===== src/rtl/mc_control_fsm_if.sv =====
// ---------------------------------------------------------------------------
// mc_control_fsm_if
//
// Memory request/ready handshake between the multi-cycle control FSM and the
// shared instruction/data memory.
//
// Signals:
//   mem_req    request valid (driven by the controller)
//   mem_write  request is a store (driven by the controller)
//   mem_ready  memory completes the current request this cycle (driven by memory)
//
// Modports:
//   master  the controller side (drives mem_req/mem_write, samples mem_ready)
//   slave   the memory side
// ---------------------------------------------------------------------------
interface mc_control_fsm_if;
    logic mem_req;
    logic mem_write;
    logic mem_ready;

    modport master (
        output mem_req,
        output mem_write,
        input  mem_ready
    );

    modport slave (
        input  mem_req,
        input  mem_write,
        output mem_ready
    );
endinterface


===== src/rtl/mc_control_fsm.sv =====
// ---------------------------------------------------------------------------
// mc_control_fsm
//
// Multi-cycle RV32I control FSM for a shared-memory datapath. Decodes the
// instruction register fields and comparator flags into datapath enables and
// mux selects, handles a variable-latency memory handshake with a timeout
// trap, traps on illegal instructions and counts retired instructions.
//
// Parameters:
//   CNT_W        width of retired_count
//   TIMEOUT_W    width of the memory wait counter
//   TIMEOUT_MAX  wait cycles without mem_ready before the timeout trap
//                (must be >= 1 and < 2**TIMEOUT_W)
//
// Ports:
//   clk, reset        clock, asynchronous active-high reset
//   mem               memory handshake (master modport: mem_req, mem_write out;
//                     mem_ready in)
//   opcode/funct3/funct7  IR[6:0], IR[14:12], IR[31:25]
//   zero, lt, ltu     ALU zero flag, signed and unsigned rs1 < rs2
//   adr_src           0 = PC, 1 = ALUOut as memory address
//   ir_write          latch IR and OldPC
//   pc_write          PC write enable
//   reg_write         register file write enable
//   result_src        00 ALUOut, 01 mem data, 10 ALU result
//   alu_src_a         00 rs1, 01 OldPC, 10 PC, 11 zero
//   alu_src_b         00 rs2, 01 imm, 10 const 4
//   alu_control       ALU operation (see ALU_* encodings)
//   imm_src           000 I, 001 S, 010 B, 011 J, 100 U
//   illegal           sticky illegal-instruction trap flag
//   mem_timeout       sticky memory-timeout trap flag
//   retired_count     instructions retired (wraps)
//
// Build option:
//   MC_CTRL_RETIRE_CNT_EN  when defined the retired-instruction counter is
//                          built; otherwise retired_count is tied to 0.
// ---------------------------------------------------------------------------
module mc_control_fsm #(
    parameter int CNT_W       = 32,
    parameter int TIMEOUT_W   = 8,
    parameter int TIMEOUT_MAX = 255
) (
    input  logic                 clk,
    input  logic                 reset,
    mc_control_fsm_if.master     mem,
    input  logic [6:0]           opcode,
    input  logic [2:0]           funct3,
    input  logic [6:0]           funct7,
    input  logic                 zero,
    input  logic                 lt,
    input  logic                 ltu,
    output logic                 adr_src,
    output logic                 ir_write,
    output logic                 pc_write,
    output logic                 reg_write,
    output logic [1:0]           result_src,
    output logic [1:0]           alu_src_a,
    output logic [1:0]           alu_src_b,
    output logic [3:0]           alu_control,
    output logic [2:0]           imm_src,
    output logic                 illegal,
    output logic                 mem_timeout,
    output logic [CNT_W-1:0]     retired_count
);

    typedef enum logic [4:0] {
        S_IDLE,
        S_FETCH,
        S_DECODE,
        S_MEM_ADR,
        S_MEM_READ,
        S_MEM_WB,
        S_MEM_WRITE,
        S_EXEC_R,
        S_EXEC_I,
        S_ALU_WB,
        S_LUI,
        S_AUIPC,
        S_JAL,
        S_JALR,
        S_JALR_WB,
        S_BRANCH,
        S_TRAP
    } state_t;

    localparam logic [6:0] OP_LOAD   = 7'b0000011;
    localparam logic [6:0] OP_STORE  = 7'b0100011;
    localparam logic [6:0] OP_R      = 7'b0110011;
    localparam logic [6:0] OP_I      = 7'b0010011;
    localparam logic [6:0] OP_JAL    = 7'b1101111;
    localparam logic [6:0] OP_JALR   = 7'b1100111;
    localparam logic [6:0] OP_BRANCH = 7'b1100011;
    localparam logic [6:0] OP_LUI    = 7'b0110111;
    localparam logic [6:0] OP_AUIPC  = 7'b0010111;

    localparam logic [3:0] ALU_ADD  = 4'b0000;
    localparam logic [3:0] ALU_SUB  = 4'b0001;
    localparam logic [3:0] ALU_AND  = 4'b0010;
    localparam logic [3:0] ALU_OR   = 4'b0011;
    localparam logic [3:0] ALU_XOR  = 4'b0100;
    localparam logic [3:0] ALU_SLL  = 4'b0101;
    localparam logic [3:0] ALU_SRL  = 4'b0110;
    localparam logic [3:0] ALU_SRA  = 4'b0111;
    localparam logic [3:0] ALU_SLT  = 4'b1000;
    localparam logic [3:0] ALU_SLTU = 4'b1001;

    localparam logic [2:0] IMM_I = 3'b000;
    localparam logic [2:0] IMM_S = 3'b001;
    localparam logic [2:0] IMM_B = 3'b010;
    localparam logic [2:0] IMM_J = 3'b011;
    localparam logic [2:0] IMM_U = 3'b100;

    // Value of the wait counter during the last tolerated wait cycle: if
    // mem_ready is still low then, the increment would reach TIMEOUT_MAX.
    localparam logic [TIMEOUT_W-1:0] WAIT_LAST = TIMEOUT_W'(TIMEOUT_MAX - 1);

    state_t                 state;
    state_t                 state_next;
    logic [TIMEOUT_W-1:0]   wait_cnt;
    logic                   mem_req_c;
    logic                   mem_write_c;
    logic                   set_illegal;
    logic                   set_timeout;
    logic [3:0]             alu_op_r;
    logic [3:0]             alu_op_i;
    logic                   branch_taken;
    logic                   unused_funct7_bits;

    // Only funct7[5] selects an ALU variant; the other bits are don't-care.
    assign unused_funct7_bits = ^{funct7[6], funct7[4:0]};

    assign mem.mem_req   = mem_req_c;
    assign mem.mem_write = mem_write_c;

    // State register.
    always_ff @(posedge clk or posedge reset) begin
        if (reset) begin
            state <= S_IDLE;
        end else begin
            state <= state_next;
        end
    end

    // ALU operation from funct3/funct7. The I-type form never subtracts,
    // because funct7 is part of the immediate for ADDI.
    always_comb begin
        alu_op_r = ALU_ADD;
        alu_op_i = ALU_ADD;
        case (funct3)
            3'b000: begin
                alu_op_r = funct7[5] ? ALU_SUB : ALU_ADD;
                alu_op_i = ALU_ADD;
            end
            3'b001: begin
                alu_op_r = ALU_SLL;
                alu_op_i = ALU_SLL;
            end
            3'b010: begin
                alu_op_r = ALU_SLT;
                alu_op_i = ALU_SLT;
            end
            3'b011: begin
                alu_op_r = ALU_SLTU;
                alu_op_i = ALU_SLTU;
            end
            3'b100: begin
                alu_op_r = ALU_XOR;
                alu_op_i = ALU_XOR;
            end
            3'b101: begin
                alu_op_r = funct7[5] ? ALU_SRA : ALU_SRL;
                alu_op_i = funct7[5] ? ALU_SRA : ALU_SRL;
            end
            3'b110: begin
                alu_op_r = ALU_OR;
                alu_op_i = ALU_OR;
            end
            default: begin
                alu_op_r = ALU_AND;
                alu_op_i = ALU_AND;
            end
        endcase
    end

    // Branch condition from the comparator flags of the rs1 - rs2 compare.
    always_comb begin
        branch_taken = 1'b0;
        case (funct3)
            3'b000:  branch_taken = zero;
            3'b001:  branch_taken = !zero;
            3'b100:  branch_taken = lt;
            3'b101:  branch_taken = !lt;
            3'b110:  branch_taken = ltu;
            3'b111:  branch_taken = !ltu;
            default: branch_taken = 1'b0;
        endcase
    end

    // Next-state and output decode. Everything is Moore from state except the
    // write enables that depend on mem_ready or the branch condition.
    always_comb begin
        state_next  = state;
        mem_req_c   = 1'b0;
        mem_write_c = 1'b0;
        adr_src     = 1'b0;
        ir_write    = 1'b0;
        pc_write    = 1'b0;
        reg_write   = 1'b0;
        result_src  = 2'b00;
        alu_src_a   = 2'b00;
        alu_src_b   = 2'b00;
        alu_control = ALU_ADD;
        imm_src     = IMM_I;
        set_illegal = 1'b0;
        set_timeout = 1'b0;

        case (state)
            S_IDLE: begin
                state_next = S_FETCH;
            end

            S_FETCH: begin
                mem_req_c  = 1'b1;
                alu_src_a  = 2'b10;
                alu_src_b  = 2'b10;
                result_src = 2'b10;
                if (mem.mem_ready) begin
                    ir_write   = 1'b1;
                    pc_write   = 1'b1;
                    state_next = S_DECODE;
                end else if (wait_cnt == WAIT_LAST) begin
                    set_timeout = 1'b1;
                    state_next  = S_TRAP;
                end
            end

            S_DECODE: begin
                // OldPC + imm lands in ALUOut so a branch or JAL has its
                // target ready on the following cycle.
                alu_src_a = 2'b01;
                alu_src_b = 2'b01;
                case (opcode)
                    OP_BRANCH: imm_src = IMM_B;
                    OP_JAL:    imm_src = IMM_J;
                    default:   imm_src = IMM_I;
                endcase
                case (opcode)
                    OP_LOAD, OP_STORE: state_next = S_MEM_ADR;
                    OP_R:              state_next = S_EXEC_R;
                    OP_I:              state_next = S_EXEC_I;
                    OP_JAL:            state_next = S_JAL;
                    OP_LUI:            state_next = S_LUI;
                    OP_AUIPC:          state_next = S_AUIPC;
                    OP_JALR: begin
                        if (funct3 == 3'b000) begin
                            state_next = S_JALR;
                        end else begin
                            set_illegal = 1'b1;
                            state_next  = S_TRAP;
                        end
                    end
                    OP_BRANCH: begin
                        // funct3 010/011 are unassigned branch encodings.
                        if (funct3[2:1] != 2'b01) begin
                            state_next = S_BRANCH;
                        end else begin
                            set_illegal = 1'b1;
                            state_next  = S_TRAP;
                        end
                    end
                    default: begin
                        set_illegal = 1'b1;
                        state_next  = S_TRAP;
                    end
                endcase
            end

            S_MEM_ADR: begin
                alu_src_b  = 2'b01;
                imm_src    = opcode[5] ? IMM_S : IMM_I;
                state_next = opcode[5] ? S_MEM_WRITE : S_MEM_READ;
            end

            S_MEM_READ: begin
                mem_req_c = 1'b1;
                adr_src   = 1'b1;
                if (mem.mem_ready) begin
                    state_next = S_MEM_WB;
                end else if (wait_cnt == WAIT_LAST) begin
                    set_timeout = 1'b1;
                    state_next  = S_TRAP;
                end
            end

            S_MEM_WB: begin
                result_src = 2'b01;
                reg_write  = 1'b1;
                state_next = S_FETCH;
            end

            S_MEM_WRITE: begin
                mem_req_c   = 1'b1;
                mem_write_c = 1'b1;
                adr_src     = 1'b1;
                if (mem.mem_ready) begin
                    state_next = S_FETCH;
                end else if (wait_cnt == WAIT_LAST) begin
                    set_timeout = 1'b1;
                    state_next  = S_TRAP;
                end
            end

            S_EXEC_R: begin
                alu_control = alu_op_r;
                state_next  = S_ALU_WB;
            end

            S_EXEC_I: begin
                alu_src_b   = 2'b01;
                alu_control = alu_op_i;
                state_next  = S_ALU_WB;
            end

            S_ALU_WB: begin
                reg_write  = 1'b1;
                state_next = S_FETCH;
            end

            S_LUI: begin
                alu_src_a  = 2'b11;
                alu_src_b  = 2'b01;
                imm_src    = IMM_U;
                state_next = S_ALU_WB;
            end

            S_AUIPC: begin
                alu_src_a  = 2'b01;
                alu_src_b  = 2'b01;
                imm_src    = IMM_U;
                state_next = S_ALU_WB;
            end

            S_JAL: begin
                // PC takes the target from ALUOut while the ALU forms the
                // link address OldPC + 4 for the write-back cycle.
                pc_write   = 1'b1;
                alu_src_a  = 2'b01;
                alu_src_b  = 2'b10;
                state_next = S_ALU_WB;
            end

            S_JALR: begin
                alu_src_b  = 2'b01;
                state_next = S_JALR_WB;
            end

            S_JALR_WB: begin
                pc_write   = 1'b1;
                alu_src_a  = 2'b01;
                alu_src_b  = 2'b10;
                state_next = S_ALU_WB;
            end

            S_BRANCH: begin
                alu_control = ALU_SUB;
                imm_src     = IMM_B;
                pc_write    = branch_taken;
                state_next  = S_FETCH;
            end

            S_TRAP: begin
                state_next = S_TRAP;
            end

            default: begin
                state_next = S_IDLE;
            end
        endcase
    end

    // Memory wait counter: counts consecutive unanswered request cycles and
    // restarts whenever the FSM is not holding in a wait state, so each new
    // wait state begins from zero.
    always_ff @(posedge clk or posedge reset) begin
        if (reset) begin
            wait_cnt <= '0;
        end else if (mem_req_c && !mem.mem_ready && (state_next == state)) begin
            wait_cnt <= wait_cnt + TIMEOUT_W'(1);
        end else begin
            wait_cnt <= '0;
        end
    end

    // Sticky trap flags, cleared only by reset.
    always_ff @(posedge clk or posedge reset) begin
        if (reset) begin
            illegal     <= 1'b0;
            mem_timeout <= 1'b0;
        end else begin
            if (set_illegal) begin
                illegal <= 1'b1;
            end
            if (set_timeout) begin
                mem_timeout <= 1'b1;
            end
        end
    end

`ifdef MC_CTRL_RETIRE_CNT_EN
    logic [CNT_W-1:0] retired_q;

    // An instruction retires when the FSM returns to FETCH from any
    // instruction state; the initial IDLE -> FETCH step and FETCH holding
    // for memory are not retirements.
    always_ff @(posedge clk or posedge reset) begin
        if (reset) begin
            retired_q <= '0;
        end else if ((state_next == S_FETCH) && (state != S_IDLE) &&
                     (state != S_FETCH) && (state != S_TRAP)) begin
            retired_q <= retired_q + CNT_W'(1);
        end
    end

    assign retired_count = retired_q;
`else
    assign retired_count = '0;
`endif

endmodule


===== src/flat_wrapper.sv =====
// flat-port wrapper written by rule: the top's interface ports become plain ports
module mc_control_fsm_flat 
#(
    parameter int CNT_W       = 32,
    parameter int TIMEOUT_W   = 8,
    parameter int TIMEOUT_MAX = 255
)
  (clk, reset, opcode, funct3, funct7, zero, lt, ltu, adr_src, ir_write, pc_write, reg_write, result_src, alu_src_a, alu_src_b, alu_control, imm_src, illegal, mem_timeout, retired_count, mem_mem_req, mem_mem_write, mem_mem_ready);
  mc_control_fsm_if mem_i ();
  input  logic clk;
  input  logic reset;
  input  logic [6:0] opcode;
  input  logic [2:0] funct3;
  input  logic [6:0] funct7;
  input  logic zero;
  input  logic lt;
  input  logic ltu;
  output logic adr_src;
  output logic ir_write;
  output logic pc_write;
  output logic reg_write;
  output logic [1:0] result_src;
  output logic [1:0] alu_src_a;
  output logic [1:0] alu_src_b;
  output logic [3:0] alu_control;
  output logic [2:0] imm_src;
  output logic illegal;
  output logic mem_timeout;
  output logic [CNT_W-1:0] retired_count;
  output wire logic [$bits(mem_i.mem_req)-1:0] mem_mem_req;
  output wire logic [$bits(mem_i.mem_write)-1:0] mem_mem_write;
  input wire logic [$bits(mem_i.mem_ready)-1:0] mem_mem_ready;
  assign mem_mem_req = mem_i.mem_req;
  assign mem_mem_write = mem_i.mem_write;
  assign mem_i.mem_ready = mem_mem_ready;
  mc_control_fsm #(.CNT_W(CNT_W), .TIMEOUT_W(TIMEOUT_W), .TIMEOUT_MAX(TIMEOUT_MAX)) u_core (.clk(clk), .reset(reset), .mem(mem_i), .opcode(opcode), .funct3(funct3), .funct7(funct7), .zero(zero), .lt(lt), .ltu(ltu), .adr_src(adr_src), .ir_write(ir_write), .pc_write(pc_write), .reg_write(reg_write), .result_src(result_src), .alu_src_a(alu_src_a), .alu_src_b(alu_src_b), .alu_control(alu_control), .imm_src(imm_src), .illegal(illegal), .mem_timeout(mem_timeout), .retired_count(retired_count));
endmodule

===== config.mk =====
export PLATFORM = asap7
export DESIGN_NAME = mc_control_fsm_flat
export DESIGN_NICKNAME = d
export VERILOG_FILES = /design/src/rtl/mc_control_fsm_if.sv /design/src/rtl/mc_control_fsm.sv /design/src/flat_wrapper.sv
export SDC_FILE = /design/constraint.sdc
export NUM_CORES = 1
export LEC_CHECK = 0
export ABC_AREA = 1
export BUFFER_PORTS_ARGS = -buffer_cell BUFx2_ASAP7_75t_R
export CORE_MARGIN = 1
export CORE_UTILIZATION = 45
export CORNER = TC
export DETAILED_ROUTE_END_ITERATION = 8
export PLACE_DENSITY = 0.75
export SYNTH_ARGS = -nofsm -noshare
export SYNTH_HDL_FRONTEND = slang
export SYNTH_SLANG_ARGS = --single-unit

===== constraint.sdc =====
# times in ps, capacitances in fF
create_clock -name clk -period 300 [get_ports clk]
set_input_delay 0 -clock clk [delete_from_list [all_inputs] [get_ports clk]]
set_output_delay 0 -clock clk [all_outputs]
set_load 2 [all_outputs]

# ---- Word-level counts from Yosys, hierarchy flattened
# Cells that the tools add are included.
dict set report word_totals {
  ff_bits 15
  in_bits 23
  output_inout_bits 53
  elab_cells 96
}
dict set report op_classes {
  n_addsub 1
  eq_ne 35
  muxes 36
  reduce_logical 20
}
# op count
set ops {}
lappend ops {{$pmux 4 s7} 2}
lappend ops {{$pmux 5 s9} 1}
lappend ops {{$eq 5x4->1 const B} 8}
lappend ops {{$pmux 5 s8} 1}
lappend ops {{$mux 5} 6}
lappend ops {{$eq 7x6->1 const B} 3}
lappend ops {{$eq 7x7->1 const B} 3}
lappend ops {{$eq 5x3->1 const B} 4}
lappend ops {{$mux 1} 15}
lappend ops {{$eq 7x5->1 const B} 2}
lappend ops {{$eq 3x3->1 const B} 4}
lappend ops {{$pmux 2 s2} 3}
lappend ops {{$pmux 3 s4} 1}
lappend ops {{$pmux 4 s3} 1}
lappend ops {{$reduce_or 6->1} 2}
lappend ops {{$eq 5x2->1 const B} 2}
lappend ops {{$reduce_or 2->1} 5}
lappend ops {{$add 8x1->8 const B} 1}
lappend ops {{$eq 8x8->1 const B} 1}
lappend ops {{$mux 8} 1}
lappend ops {{$reduce_or 4->1} 2}
lappend ops {{$eq 7x2->1 const B} 1}
lappend ops {{$reduce_or 7->1} 1}
lappend ops {{$eq 3x2->1 const B} 2}
lappend ops {{other kinds (14)} 20}

# ---- Depth between registers and ports, before layout
# Gate-level depths: netlist of run 1.
dict set report depth {
  ltp_word 7
  depth_mapped 9
  ltp_nobuf 8
}

# ---- Worst setup path before layout of run 1
# OpenSTA, ideal clock, no wires.
dict set report synth_timing {
  path_kind {register -> register}
  startpoint {register u_core.state[3]}
  endpoint {register u_core.wait_cnt[1]}
  setup_time_ps 25.7
  arrival_ps 230.6
  required_time_ps 274.3
  setup_slack_ps 43.7
  path_stages_with_launch 9
  n_path_buf 1
  period_less_slack_ps 256.3
  cell_sequence {DFFASRHQNx1 > NAND2x2 > INVx3 > AND3x1 > BUFx6f > NOR2x2 > NOR2x2 > NAND2x2 > AOI21x1}
}
dict set report synth_via {
  elab_chain_len 6
  elab_cells_between_ends 30
  classes_between {eq/ne (17); mux (7); reduce/logical (6)}
}
# item line_no
set synth_lines {}
lappend synth_lines {{from (decl)} mc_control_fsm.sv:117} ;# state_t state;
lappend synth_lines {{from (signal assigned)} mc_control_fsm.sv:140} ;# state <= state_next;
lappend synth_lines {{$eq 5x3->1, or another cell as far along} mc_control_fsm.sv:217} ;# case (state)
lappend synth_lines {{$reduce_or 6->1 (no line), or another cell as far along} -}
lappend synth_lines {{$pmux 5 s9 / $mux 1 (equally long branches)} mc_control_fsm.sv:217}
lappend synth_lines {{$eq 5x5->1 / $logic_and 1x1->1 (equally long branches)} mc_control_fsm.sv:387} ;# end else if (mem_req_c && !mem.mem_ready && (state_next == state)) begin
lappend synth_lines {{$logic_and 1x1->1 (*)} mc_control_fsm.sv:387}
lappend synth_lines {{$mux 8 (*)} mc_control_fsm.sv:387}
lappend synth_lines {{to (signal assigned)} mc_control_fsm.sv:388} ;# wait_cnt <= wait_cnt + TIMEOUT_W'(1);
lappend synth_lines {{to (decl)} mc_control_fsm.sv:119} ;# logic [TIMEOUT_W-1:0] wait_cnt;
# Mark *: on every way between the ends. The rest lies on a longest branch, timed or not.
# A chain may end at the register's enable or synchronous reset.

# ---- Worst setup path after layout of run 1
dict set report layout_timing {
  startpoint {register u_core.state[1]}
  endpoint {output alu_control[0]}
}
dict set report layout_via {
  elab_chain_len 2
  elab_cells_between_ends 4
  classes_between {eq/ne (3); mux (1)}
}
# item line_no
set layout_lines {}
lappend layout_lines {{$eq 5x4->1 / $eq 5x3->1 (equally long branches)} mc_control_fsm.sv:217}
lappend layout_lines {{$pmux 4 s3 (*)} mc_control_fsm.sv:217}
lappend layout_lines {{to (decl)} flat_wrapper.sv:25} ;# output logic [3:0] alu_control;
# Marked as above.

==> run_summary.xml, run 1 <==
<?xml version="1.0" encoding="UTF-8"?>
<metrics>
  <group name="hold_path">
    <metric name="min-delay-start" unit="">opcode[5]</metric>
    <metric name="worst_hold_path_type" unit="">input port to flip-flop</metric>
    <metric name="whs_path_depth" unit="">6</metric>
    <metric name="worstHoldEndpoint" unit="">u_core.state[1]$_DFF_PP0_</metric>
  </group>
  <group name="worst_setup_path">
    <metric name="crit_family" unit="">buffers and inverters</metric>
    <metric name="setup.worst_path.end_class" unit="">output pin</metric>
    <metric name="r2r_end" unit="">u_core.wait_cnt[1]$_DFF_PP0_</metric>
    <metric name="critPathLaunchType" unit="">flip-flop</metric>
    <metric name="reg2reg_depth" unit="">9</metric>
    <metric name="critical_path.slowest_cell" unit="">DFFASRHQNx1</metric>
    <metric name="cp_cell_sequence" unit="">BUFx3 -&gt; NAND2x1 -&gt; INVx1 -&gt; NAND2x1 -&gt; NAND2x1 -&gt; BUFx3 -&gt; OAI21x1 -&gt; OAI21x1 -&gt; BUFx2</metric>
    <metric name="critical_path.max_fanout" unit="">4</metric>
    <metric name="ws_path_type" unit="">flip-flop to output pin</metric>
    <metric name="worst_path_largest_cell_delay" unit="ps">74</metric>
    <metric name="crit_path_required_time" unit="ps">300</metric>
    <metric name="worstPathBufferInverterCount" unit="">4</metric>
    <metric name="critical_path.reg2reg.startpoint" unit="">u_core.state[2]$_DFF_PP0_</metric>
    <metric name="launch_point_of_the_worst_path" unit="">u_core.state[1]$_DFF_PP0_</metric>
    <metric name="critPathArrivalTime" unit="ps">286</metric>
    <metric name="most_frequent_cell_on_critical_path" unit="">NAND2x1</metric>
    <metric name="r2r_setup_slack" unit="ps">30</metric>
  </group>
  <group name="detailed_routing">
    <metric name="routedWlPerCell" unit="µm">1.28</metric>
    <metric name="dr.pass1.iters" unit="">4</metric>
    <metric name="dr.first_iter.drc_count" unit="">2</metric>
    <metric name="routed_wirelength" unit="µm">487</metric>
    <metric name="route.vias.total" unit="">2022</metric>
    <metric name="routed_via_density" unit="">5.31</metric>
    <metric name="drcViolationCount" unit="">0</metric>
    <metric name="ant_nets" unit="">0</metric>
  </group>
  <group name="floorplan">
    <metric name="top_level_ports" unit="">76</metric>
    <metric name="die-area" unit="µm²">96.1</metric>
    <metric name="die_h" unit="µm">9.80</metric>
    <metric name="core-area" unit="µm²">58.8</metric>
    <metric name="floorplan.rows" unit="">28</metric>
    <metric name="fp.dieW" unit="µm">9.80</metric>
    <metric name="floorplan.initialDensity" unit="">0.466</metric>
  </group>
  <group name="finish">
    <metric name="non_filler_cells_final" unit="">381</metric>
    <metric name="layout-area-overhead-vs-synth" unit="%">18.4</metric>
    <metric name="diodes" unit="">0</metric>
    <metric name="final_core_util" unit="">0.552</metric>
    <metric name="share_of_final_layout_standard_cells_stronger_than_drive_strength_1" unit="">0.277</metric>
    <metric name="fillerInstances" unit="">347</metric>
    <metric name="finalNetCount" unit="">349</metric>
    <metric name="postLayoutCellArea" unit="µm²">32.4</metric>
  </group>
  <group name="power">
    <metric name="fin_total_pwr" unit="µW">415</metric>
    <metric name="vdd.ir_drop.worst" unit="mV">2.90</metric>
    <metric name="p_int" unit="µW">201</metric>
    <metric name="net_switching_power_of_the_design" unit="µW">214</metric>
    <metric name="sw_frac_of_total" unit="">0.516</metric>
    <metric name="clock_power_share" unit="">0.105</metric>
    <metric name="power_density" unit="nW/µm²">12800</metric>
    <metric name="sequential_power_share" unit="">0.165</metric>
    <metric name="p_leak" unit="nW">25.3</metric>
    <metric name="combinationalPowerShare" unit="">0.730</metric>
  </group>
  <group name="flow_run">
    <metric name="max_cap_viol_count" unit="">0</metric>
  </group>
  <group name="timing">
    <metric name="rsz_0062_raised_after_global_routing" unit="">false</metric>
    <metric name="worst_clock_skew" unit="ps">3.48</metric>
    <metric name="layout_setup_ws" unit="ps">13.9</metric>
    <metric name="final_min_period_over_clock_period" unit="">0.954</metric>
    <metric name="final.hold.worst_slack" unit="ps">14.9</metric>
    <metric name="fmax" unit="MHz">3500</metric>
    <metric name="timing.final.crit_period" unit="ps">286</metric>
    <metric name="final_slew_viol_count" unit="">0</metric>
    <metric name="relSlewSlack" unit="">0.612</metric>
    <metric name="finalSetupViolations" unit="">0</metric>
    <metric name="worst_pin_slew" unit="ps">124</metric>
    <metric name="final.setup.tns" unit="ps">0</metric>
    <metric name="hold_viol" unit="">0</metric>
  </group>
  <group name="logic_synthesis">
    <metric name="synth_cell_type_count" unit="">32</metric>
    <metric name="synth_ff_type" unit="">DFFASRHQNx1</metric>
    <metric name="synth_top_area_share" unit="">0.207</metric>
    <metric name="yosys-top-cells-count" unit="">NAND2x1 (44), INVx1 (38), NOR2x1 (35), BUFx2 (34), DFFASRHQNx1 (15)</metric>
    <metric name="synth_warnings" unit="">1</metric>
    <metric name="synthCells" unit="">262</metric>
    <metric name="fraction_of_the_yosys_area_taken_by_sequential_cells" unit="">0.207</metric>
    <metric name="netlist_area" unit="µm²">27.4</metric>
    <metric name="asyncSetResetFlopFracSynth" unit="">1.00</metric>
    <metric name="post-synth-top-count-cell" unit="">NAND2x1</metric>
    <metric name="post_synth.cell_area_avg" unit="µm²">0.105</metric>
    <metric name="synth_area_leaders" unit="">DFFASRHQNx1 (21%), NAND2x1 (14%), NOR2x1 (11%), BUFx2 (9.0%), INVx1 (6.1%)</metric>
    <metric name="yosys.area.top_type" unit="">DFFASRHQNx1</metric>
    <metric name="postSynthRegisterBits" unit="">15</metric>
  </group>
  <group name="place">
    <metric name="io_port_bufs" unit="">37</metric>
    <metric name="place.gp.congestion" unit="">0.566</metric>
    <metric name="pre_cts_slack" unit="ps">25.3</metric>
    <metric name="dp_hpwl" unit="µm">426</metric>
    <metric name="dpl_cell_area" unit="µm²">31.0</metric>
    <metric name="numPlacedInstances" unit="">366</metric>
  </group>
  <group name="global_routing">
    <metric name="grt_pass1_vias" unit="">1989</metric>
    <metric name="grtUsageTotal" unit="">0.0628</metric>
    <metric name="grt_pass1_wl" unit="µm">819</metric>
    <metric name="global_route_overflow" unit="">0</metric>
    <metric name="grt_start_max_net_pins" unit="">16</metric>
  </group>
  <group name="cts">
    <metric name="clkTransAtPathRegs" unit="ps">28</metric>
    <metric name="clock-sinks" unit="">15</metric>
    <metric name="cts_tree" unit="">built</metric>
    <metric name="maximum_level_of_the_cts_h_tree" unit="">1</metric>
    <metric name="cts.root.buffer_cell" unit="">BUFx2</metric>
    <metric name="clockBufferDepth" unit="">2</metric>
    <metric name="cts_buffer_count" unit="">3</metric>
    <metric name="insertion_delay" unit="ps">43</metric>
  </group>
  <group name="status">
    <metric name="status" unit="">complete, no violations</metric>
  </group>
</metrics>
-- cell families after synthesis --
| logic type | Yosys count | share of synthesized area |
|---|---|---|
| buffers and inverters | 82 | 0.189 |
| flip-flops | 15 | 0.207 |
| AND/OR/NAND/NOR | 124 | 0.442 |
| XOR/XNOR | 2 | 0.0117 |
| AO/OA/AOI/OAI | 37 | 0.146 |
| other | 2 | 0.00319 |
-- area by class of cell --
type	instances	area [µm²]	share of cell area
timing repair buffer	53	4.10	0.126
tie	47	2.06	0.0634
inverter	43	2.03	0.0625
multi-input combinational	163	16.5	0.509
tap	56	1.63	0.0503
sequential	15	5.69	0.175
clock buffer	4	0.423	0.0130
-- power groups by stage --
stage          logic, mW  clock network (mW)  registers (mW)
3_5_place_dp       0.272                   0          0.0799
5_1_grt            0.318              0.0455          0.0689
3_3_place_gp       0.269                   0          0.0796
2_1_floorplan      0.254                   0          0.0650
6_report           0.303              0.0435          0.0683
4_1_cts            0.297              0.0438          0.0692
-- per-layer routing --
| metal | global-route usage | up-vias | wire length, µm |
|---|---|---|---|
| M1 | - | 853 | - |
| M7 | 0 | - | 0 |
| M4 | 0.0197 | 31 | 46 |
| M5 | 0.0201 | 0 | 18 |
| M2 | 0.140 | 1027 | 189 |
| M3 | 0.125 | 111 | 233 |
| M6 | 0 | 0 | 0 |
-- repair_timing --
item / CTS / global route
setup buffers: 4 / 3
pin swaps: 0 / 1
endpoints found under the hold margin: 17 / 0
endpoints found under the setup margin: 5 / 6
gates resized for setup: 0 / 3
hold buffers: 4 / 0
-- registers in the layout (all words and copies together), names as in the netlist --
register	cells
u_core.illegal	1
u_core.mem_timeout	1
u_core.state	5
u_core.wait_cnt	8
-- worst max path at each step --
| stage | endpoint | slack, ps | cells after the start |
|---|---|---|---|
| 2_1_floorplan | u_core.wait_cnt[1]$_DFF_PP0_ | 44 | 8 |
| 3_3_place_gp | u_core.wait_cnt[1]$_DFF_PP0_ | 30 | 6 |
| 3_5_place_dp | u_core.wait_cnt[1]$_DFF_PP0_ | 25 | 6 |
| 4_1_cts | alu_src_b[0] | 2 | 7 |
| 5_1_grt | alu_control[0] | 2 | 9 |
| 6_report | alu_control[0] | 14 | 9 |
-- worst min-delay path, cell delays in order --
cell and delay, ps:
BUFx2 15, BUFx2 22, AOI21x1 12, NAND2x1 8
NOR2x1 10, OAI21x1 8
-- layout by cell type (no fill, tap or decap), drive strengths merged, types with 4 or more instances in the layout --
cell type	synthesis	layout
AND2	8	8
AND3	8	8
AND4	4	4
AO21	10	10
AOI21	9	9
BUF	39	57
DFFASRHQN	15	15
INV	43	43
NAND2	47	47
NAND3	7	7
NOR2	40	40
OAI21	13	13
OR3	6	6
TIEHI	1	15
TIELO	1	32
(Power assumes the default switching activity.)
==> run 2, diff against run 1 <==
ABC_CLOCK_PERIOD_IN_PS = 300   (was unset)
CORE_MARGIN = 1.5   (was 1)
==> run 2 against run 1 <==
Net effect: final area down 0.67%; setup slack got worse by 7.3 ps; wire length increased by 6.6%; worst hold slack better by 0.31 ps; maximum frequency shrank 2.5%; sequential power shrank 2%; register-to-register slack improved by 2 ps; final cell count is the same; die area rose by 21%; critical path type unchanged.
==> run_summary.xml, run 2 (same netlist as run 1, synthesis figures left out) <==
<?xml version="1.0" encoding="UTF-8"?>
<metrics>
  <group name="cts">
    <metric name="cts.root.buffer_cell" unit="">BUFx2</metric>
    <metric name="insertion_delay" unit="ps">42</metric>
    <metric name="clockBufferDepth" unit="">2</metric>
    <metric name="clkTransAtPathRegs" unit="ps">26</metric>
    <metric name="cts_tree" unit="">built</metric>
    <metric name="clock-sinks" unit="">15</metric>
    <metric name="cts_buffer_count" unit="">3</metric>
    <metric name="maximum_level_of_the_cts_h_tree" unit="">1</metric>
  </group>
  <group name="global_routing">
    <metric name="grt_start_max_net_pins" unit="">16</metric>
    <metric name="global_route_overflow" unit="">0</metric>
    <metric name="grtUsageTotal" unit="">0.0529</metric>
    <metric name="grt_pass1_vias" unit="">1862</metric>
    <metric name="grt_pass1_wl" unit="µm">807</metric>
  </group>
  <group name="worst_setup_path">
    <metric name="cp_cell_sequence" unit="">BUFx3 -&gt; NAND2x1 -&gt; INVx1 -&gt; NAND2x1 -&gt; NAND2x1 -&gt; BUFx3 -&gt; OAI21x1 -&gt; OAI21x1 -&gt; BUFx2</metric>
    <metric name="crit_family" unit="">buffers and inverters</metric>
    <metric name="ws_path_type" unit="">flip-flop to output pin</metric>
    <metric name="critical_path.slowest_cell" unit="">DFFASRHQNx1</metric>
    <metric name="critPathArrivalTime" unit="ps">293</metric>
    <metric name="reg2reg_depth" unit="">8</metric>
    <metric name="r2r_end" unit="">u_core.wait_cnt[1]$_DFF_PP0_</metric>
    <metric name="most_frequent_cell_on_critical_path" unit="">NAND2x1</metric>
    <metric name="critical_path.reg2reg.startpoint" unit="">u_core.state[2]$_DFF_PP0_</metric>
    <metric name="worstPathBufferInverterCount" unit="">4</metric>
    <metric name="setup.worst_path.end" unit="">alu_control[0]</metric>
    <metric name="critical_path.max_fanout" unit="">4</metric>
    <metric name="worst_path_largest_cell_delay" unit="ps">78</metric>
    <metric name="r2r_setup_slack" unit="ps">32</metric>
    <metric name="launch_point_of_the_worst_path" unit="">u_core.state[1]$_DFF_PP0_</metric>
    <metric name="critical_path_depth" unit="">9</metric>
    <metric name="setup.worst_path.end_class" unit="">output pin</metric>
    <metric name="crit_path_required_time" unit="ps">300</metric>
    <metric name="critPathLaunchType" unit="">flip-flop</metric>
  </group>
  <group name="power">
    <metric name="power_density" unit="nW/µm²">12500</metric>
    <metric name="sequential_power_share" unit="">0.167</metric>
    <metric name="net_switching_power_of_the_design" unit="µW">212</metric>
    <metric name="vdd.ir_drop.worst" unit="mV">2.86</metric>
    <metric name="sw_frac_of_total" unit="">0.527</metric>
    <metric name="fin_total_pwr" unit="µW">403</metric>
    <metric name="clock_power_share" unit="">0.078</metric>
    <metric name="p_leak" unit="nW">25.0</metric>
    <metric name="combinationalPowerShare" unit="">0.755</metric>
    <metric name="p_int" unit="µW">190</metric>
  </group>
  <group name="detailed_routing">
    <metric name="dr.first_iter.drc_count" unit="">30</metric>
    <metric name="routed_wirelength" unit="µm">519</metric>
    <metric name="dr.pass1.iters" unit="">4</metric>
    <metric name="drcViolationCount" unit="">0</metric>
    <metric name="ant_nets" unit="">0</metric>
    <metric name="routed_via_density" unit="">5.36</metric>
    <metric name="routedWlPerCell" unit="µm">1.36</metric>
    <metric name="route.vias.total" unit="">2044</metric>
  </group>
  <group name="timing">
    <metric name="worst_clock_skew" unit="ps">3.11</metric>
    <metric name="relSlewSlack" unit="">0.615</metric>
    <metric name="hold_viol" unit="">0</metric>
    <metric name="finalSetupViolations" unit="">0</metric>
    <metric name="timing.final.crit_period" unit="ps">293</metric>
    <metric name="fmax" unit="MHz">3410</metric>
    <metric name="worst_pin_slew" unit="ps">123</metric>
    <metric name="rsz_0062_raised_after_global_routing" unit="">true</metric>
    <metric name="final_min_period_over_clock_period" unit="">0.978</metric>
    <metric name="final_slew_viol_count" unit="">0</metric>
  </group>
  <group name="status">
    <metric name="status" unit="">complete, no violations</metric>
  </group>
  <group name="floorplan">
    <metric name="top_level_ports" unit="">76</metric>
    <metric name="fp.dieW" unit="µm">10.8</metric>
    <metric name="floorplan.initialDensity" unit="">0.466</metric>
    <metric name="die_h" unit="µm">10.8</metric>
    <metric name="die-area" unit="µm²">117</metric>
    <metric name="floorplan.rows" unit="">28</metric>
    <metric name="core-area" unit="µm²">58.8</metric>
  </group>
  <group name="finish">
    <metric name="mostFrequentLayoutCell" unit="">BUFx2</metric>
    <metric name="largest_register" unit="">u_core.wait_cnt</metric>
    <metric name="share_of_final_layout_standard_cells_stronger_than_drive_strength_1" unit="">0.268</metric>
    <metric name="layout-area-overhead-vs-synth" unit="%">17.6</metric>
    <metric name="largest_register_ffs" unit="">8</metric>
    <metric name="postLayoutCellArea" unit="µm²">32.2</metric>
    <metric name="diodes" unit="">0</metric>
    <metric name="mostFrequentLayoutCells" unit="">BUFx2 (45), NAND2x1 (44), INVx1 (38)</metric>
    <metric name="fillerInstances" unit="">375</metric>
    <metric name="finalNetCount" unit="">349</metric>
    <metric name="largest_registers" unit="">u_core.wait_cnt: 8 flops, u_core.state: 5 flops</metric>
    <metric name="final_core_util" unit="">0.548</metric>
  </group>
  <group name="hold_path">
    <metric name="worst_hold_path_type" unit="">input port to flip-flop</metric>
  </group>
  <group name="place">
    <metric name="dpl_cell_area" unit="µm²">31.0</metric>
    <metric name="io_port_bufs" unit="">37</metric>
    <metric name="place.gp.congestion" unit="">0.537</metric>
    <metric name="dp_hpwl" unit="µm">453</metric>
  </group>
  <group name="flow_run">
    <metric name="max_cap_viol_count" unit="">0</metric>
  </group>
</metrics>
## run 2: power by group through the flow
stage	Sequential, mW	Clock (mW)	Combinational, mW
floorplan	0.0650	0	0.254
global route	0.0678	0.0343	0.321
finish	0.0671	0.0315	0.304
CTS	0.0733	0.0320	0.291
global placement	0.0825	0	0.268
detailed placement	0.0825	0	0.270
## run 2: metal layers
layer / global-route usage / routed length [µm] / vias up
M7: 0 / 0 / -
M6: 0 / 0 / 0
M5: 0.0158 / 26 / 0
M4: 0.0227 / 64 / 30
M3: 0.0976 / 225 / 127
M2: 0.122 / 204 / 1034
M1: - / - / 853
## run 2: worst reg2reg max path: cells and delay by family, from the launching register on
| family | cells | stage delay [ps] |
|---|---|---|
| AND/OR/NAND/NOR | 6 | 118 |
| flip-flops | 1 | 80 |
| AO/OA/AOI/OAI | 1 | 19 |
| buffers and inverters | 1 | 33 |
## run 2: cell type report
type                            instances  area, µm²  share of cell area
Clock buffer                            4      0.292             0.00905
Tap cell                               56       1.63              0.0507
Inverter                               43       2.01              0.0624
Sequential cell                        15       5.69               0.176
Tie cell                               47       2.06              0.0638
Timing Repair Buffer                   53       4.10               0.127
Multi-Input combinational cell        163       16.4               0.510
## run 2: worst min-delay path by stage
stage                        startpoint                      endpoint  slack (ps)  depth (start not counted)
after floorplan                   reset    u_core.illegal$_DFFE_PP0P_           9                          1
after global placement            reset  u_core.wait_cnt[6]$_DFF_PP0_          31                          2
after detailed placement          reset  u_core.wait_cnt[6]$_DFF_PP0_          32                          2
after CTS                 mem_mem_ready  u_core.wait_cnt[4]$_DFF_PP0_           1                          3
after global routing              reset  u_core.wait_cnt[0]$_DFF_PP0_          17                          4
final                         opcode[5]     u_core.state[1]$_DFF_PP0_          15                          6
## run 2: stage by stage
stage	setup TNS, ps	setup WS [ps]	hold WS, ps	instances
3_5_place_dp	0	26.3	32.3	366
2_1_floorplan	0	43.7	9.49	307
3_3_place_gp	0	28.1	31.5	366
5_1_grt	-5.53	-4.36	16.7	381
4_1_cts	0	0.663	1.20	377
6_report	0	6.65	15.2	381
## run 2: timing repair
action	CTS	global route
endpoints found under the hold margin	16	1
hold buffers	3	1
setup endpoints to repair	5	5
gates resized for setup	0	0
setup buffers	4	3
==> run 3, diff against run 2 <==
CELL_PAD_IN_SITES_DETAIL_PLACEMENT = 1   (was unset)
CELL_PAD_IN_SITES_GLOBAL_PLACEMENT = 2   (was unset)
CORE_UTILIZATION = 30   (was 45)
PLACE_DENSITY = 0.85   (was 0.75)
==> run 3 against run 2 <==
Net effect: sequential power rose by 1%; sequential share of layout area is 0.48 points lower; flip-flop and latch count did not move; non-clock buffer count is 1 higher; maximum frequency rose by 1.3%; final cell count is 3.4% higher; wire length increased by 12%; critical path type unchanged; critical endpoint is now pc_write; largest cell class unchanged.
==> run_summary.xml, run 3 (same netlist as run 1, synthesis figures left out) <==
<?xml version="1.0" encoding="UTF-8"?>
<metrics>
  <group name="timing">
    <metric name="finalSetupViolations" unit="">0</metric>
    <metric name="final_min_period_over_clock_period" unit="">0.965</metric>
    <metric name="timing.final.crit_period" unit="ps">290</metric>
    <metric name="worst_clock_skew" unit="ps">4.09</metric>
    <metric name="fmax" unit="MHz">3450</metric>
    <metric name="worst_pin_slew" unit="ps">125</metric>
    <metric name="final_slew_viol_count" unit="">0</metric>
    <metric name="relSlewSlack" unit="">0.611</metric>
    <metric name="hold_viol" unit="">0</metric>
  </group>
  <group name="detailed_routing">
    <metric name="route.vias.total" unit="">2025</metric>
    <metric name="dr.first_iter.drc_count" unit="">32</metric>
    <metric name="wl_m2" unit="µm">247</metric>
    <metric name="ant_nets" unit="">0</metric>
    <metric name="routed-wl-m3" unit="µm">255</metric>
    <metric name="routed_via_density" unit="">5.14</metric>
    <metric name="dr.pass1.iters" unit="">2</metric>
    <metric name="routedWlPerCell" unit="µm">1.47</metric>
    <metric name="drcViolationCount" unit="">0</metric>
    <metric name="routed_wirelength" unit="µm">580</metric>
    <metric name="wl_m4" unit="µm">43</metric>
  </group>
  <group name="floorplan">
    <metric name="core-area" unit="µm²">87.2</metric>
    <metric name="top_level_ports" unit="">76</metric>
    <metric name="fp.dieW" unit="µm">12.6</metric>
    <metric name="floorplan.initialDensity" unit="">0.314</metric>
    <metric name="die_h" unit="µm">12.6</metric>
    <metric name="floorplan.rows" unit="">34</metric>
    <metric name="die-area" unit="µm²">158</metric>
  </group>
  <group name="worst_setup_path">
    <metric name="launch_point_of_the_worst_path" unit="">u_core.state[0]$_DFF_PP0_</metric>
    <metric name="worst_path_largest_cell_delay" unit="ps">78</metric>
    <metric name="cp_cell_sequence" unit="">BUFx6f -&gt; NOR2x2 -&gt; AND3x2 -&gt; NAND2x1 -&gt; AND2x2 -&gt; NAND2x1 -&gt; BUFx2</metric>
    <metric name="setup.worst_path.end" unit="">pc_write</metric>
    <metric name="critPathArrivalTime" unit="ps">290</metric>
    <metric name="worstPathBufferInverterCount" unit="">2</metric>
    <metric name="most_frequent_cell_on_critical_path" unit="">NAND2x1</metric>
    <metric name="critical_path.reg2reg.startpoint" unit="">u_core.state[4]$_DFF_PP0_</metric>
    <metric name="crit_path_required_time" unit="ps">300</metric>
    <metric name="critical_path.slowest_cell" unit="">DFFASRHQNx1</metric>
    <metric name="ws_path_type" unit="">flip-flop to output pin</metric>
    <metric name="critPathLaunchType" unit="">flip-flop</metric>
    <metric name="critical_path.max_fanout" unit="">4</metric>
    <metric name="critical_path_depth" unit="">7</metric>
    <metric name="r2r_end" unit="">u_core.wait_cnt[0]$_DFF_PP0_</metric>
    <metric name="r2r_setup_slack" unit="ps">31</metric>
    <metric name="crit_family" unit="">simple AND/OR/NAND/NOR gates</metric>
    <metric name="reg2reg_depth" unit="">8</metric>
    <metric name="setup.worst_path.end_class" unit="">output pin</metric>
  </group>
  <group name="power">
    <metric name="p_leak" unit="nW">25.8</metric>
    <metric name="fin_total_pwr" unit="µW">429</metric>
    <metric name="power_density" unit="nW/µm²">12900</metric>
    <metric name="vdd.ir_drop.worst" unit="mV">3.99</metric>
  </group>
  <group name="global_routing">
    <metric name="global_route_overflow" unit="">0</metric>
    <metric name="grtUsageTotal" unit="">0.0445</metric>
    <metric name="grt_pass1_vias" unit="">2039</metric>
    <metric name="grt_pass1_wl" unit="µm">965</metric>
    <metric name="grt_start_max_net_pins" unit="">16</metric>
  </group>
  <group name="finish">
    <metric name="final-seq-area" unit="µm²">5.69</metric>
    <metric name="mostFrequentLayoutCell" unit="">BUFx2</metric>
    <metric name="non_filler_cells_final" unit="">394</metric>
    <metric name="largest_register" unit="">u_core.wait_cnt</metric>
    <metric name="largest_registers" unit="">u_core.wait_cnt: 8 flops, u_core.state: 5 flops</metric>
    <metric name="share_of_final_layout_standard_cells_stronger_than_drive_strength_1" unit="">0.282</metric>
    <metric name="postLayoutCellArea" unit="µm²">33.1</metric>
    <metric name="layout-area-overhead-vs-synth" unit="%">20.9</metric>
    <metric name="fillerInstances" unit="">641</metric>
    <metric name="multiInputGateArea" unit="µm²">16.7</metric>
    <metric name="mostFrequentLayoutCells" unit="">BUFx2 (44), NAND2x1 (43), INVx1 (37)</metric>
    <metric name="diodes" unit="">0</metric>
    <metric name="largest_register_ffs" unit="">8</metric>
    <metric name="finalNetCount" unit="">350</metric>
  </group>
  <group name="place">
    <metric name="dp_hpwl" unit="µm">513</metric>
    <metric name="io_port_bufs" unit="">37</metric>
    <metric name="numPlacedInstances" unit="">378</metric>
    <metric name="dpl_cell_area" unit="µm²">31.3</metric>
    <metric name="place.gp.congestion" unit="">0.523</metric>
  </group>
  <group name="flow_run">
    <metric name="max_cap_viol_count" unit="">0</metric>
  </group>
  <group name="hold_path">
    <metric name="worst_hold_path_type" unit="">input port to flip-flop</metric>
  </group>
  <group name="cts">
    <metric name="clock-sinks" unit="">15</metric>
    <metric name="maximum_level_of_the_cts_h_tree" unit="">1</metric>
    <metric name="cts_buffer_count" unit="">3</metric>
    <metric name="insertion_delay" unit="ps">44</metric>
    <metric name="clockBufferDepth" unit="">2</metric>
    <metric name="cts.root.buffer_cell" unit="">BUFx2</metric>
    <metric name="clkTransAtPathRegs" unit="ps">28</metric>
    <metric name="cts_tree" unit="">built</metric>
  </group>
  <group name="status">
    <metric name="status" unit="">complete, no violations</metric>
  </group>
</metrics>
[run 3: cell count changes in the layout (fill, tap and decap cells not counted), sizes merged]
| cell | previous run | this run |
|---|---|---|
| BUF | 57 | 58 |
[run 3: routing by layer]
layer | global-route usage | vias up | share of wire
M7 | 0 | - | 0
M6 | 0 | 0 | 0
M5 | 0.0197 | 0 | 0.057
M4 | 0.0135 | 33 | 0.074
M3 | 0.0807 | 94 | 0.44
M2 | 0.104 | 1044 | 0.43
M1 | - | 854 | -
[run 3: cell type report]
type                            count  share of cell area
Timing Repair Buffer               54               0.130
Inverter                           43              0.0612
Clock buffer                        4              0.0128
Multi-Input combinational cell    163               0.503
Tie cell                           47              0.0621
Sequential cell                    15               0.172
Tap cell                           68              0.0599
[run 3: worst register-to-register path: stages, from the launching register on]
cell,delay [ps]
DFFASRHQNx1,79
BUFx3,30
BUFx3,24
NAND2x2,24
NOR2x2,21
NOR2x2,19
NOR2x2,22
NAND2x2,27
NOR2x1,17
[run 3: worst min path at each step]
stage               startpoint                      endpoint  slack, ps  cells after the start
floorplan                reset    u_core.illegal$_DFFE_PP0P_          9                      1
global placement         reset  u_core.wait_cnt[6]$_DFF_PP0_         33                      2
detailed placement       reset  u_core.wait_cnt[6]$_DFF_PP0_         33                      2
CTS                  opcode[5]     u_core.state[1]$_DFF_PP0_         14                      6
global route         opcode[5]     u_core.state[1]$_DFF_PP0_         14                      6
finish               opcode[5]     u_core.state[1]$_DFF_PP0_         13                      6
[run 3: where the power goes]
| part | leakage [nW] | total [mW] | switching, mW | internal [mW] |
|---|---|---|---|---|
| Sequential | 2.26 | 0.0680 | 0.0112 | 0.0568 |
| Clock | 0.512 | 0.0432 | 0.0190 | 0.0242 |
| Combinational | 23.0 | 0.317 | 0.190 | 0.127 |
[run 3: stage by stage]
| stage | util | hold slack (ps) | TNS [ps] | worst slack [ps] |
|---|---|---|---|---|
| floorplan | - | 9.49 | 0 | 43.7 |
| global placement | 0.359 | 32.7 | 0 | 28.4 |
| detailed placement | 0.359 | 32.8 | 0 | 24.8 |
| CTS | 0.372 | 13.8 | 0 | 1.39 |
| global route | 0.380 | 14.4 | -0.961 | -0.961 |
| finish | 0.380 | 13.3 | 0 | 10.5 |
[run 3: repair_timing]
item / 4_1_cts / 5_1_grt
hold buffers: 4 / 0
pin swaps: 0 / 1
setup endpoints to repair: 6 / 5
hold endpoints to repair: 18 / 0
resized for setup: 2 / 2
setup buffers: 3 / 5
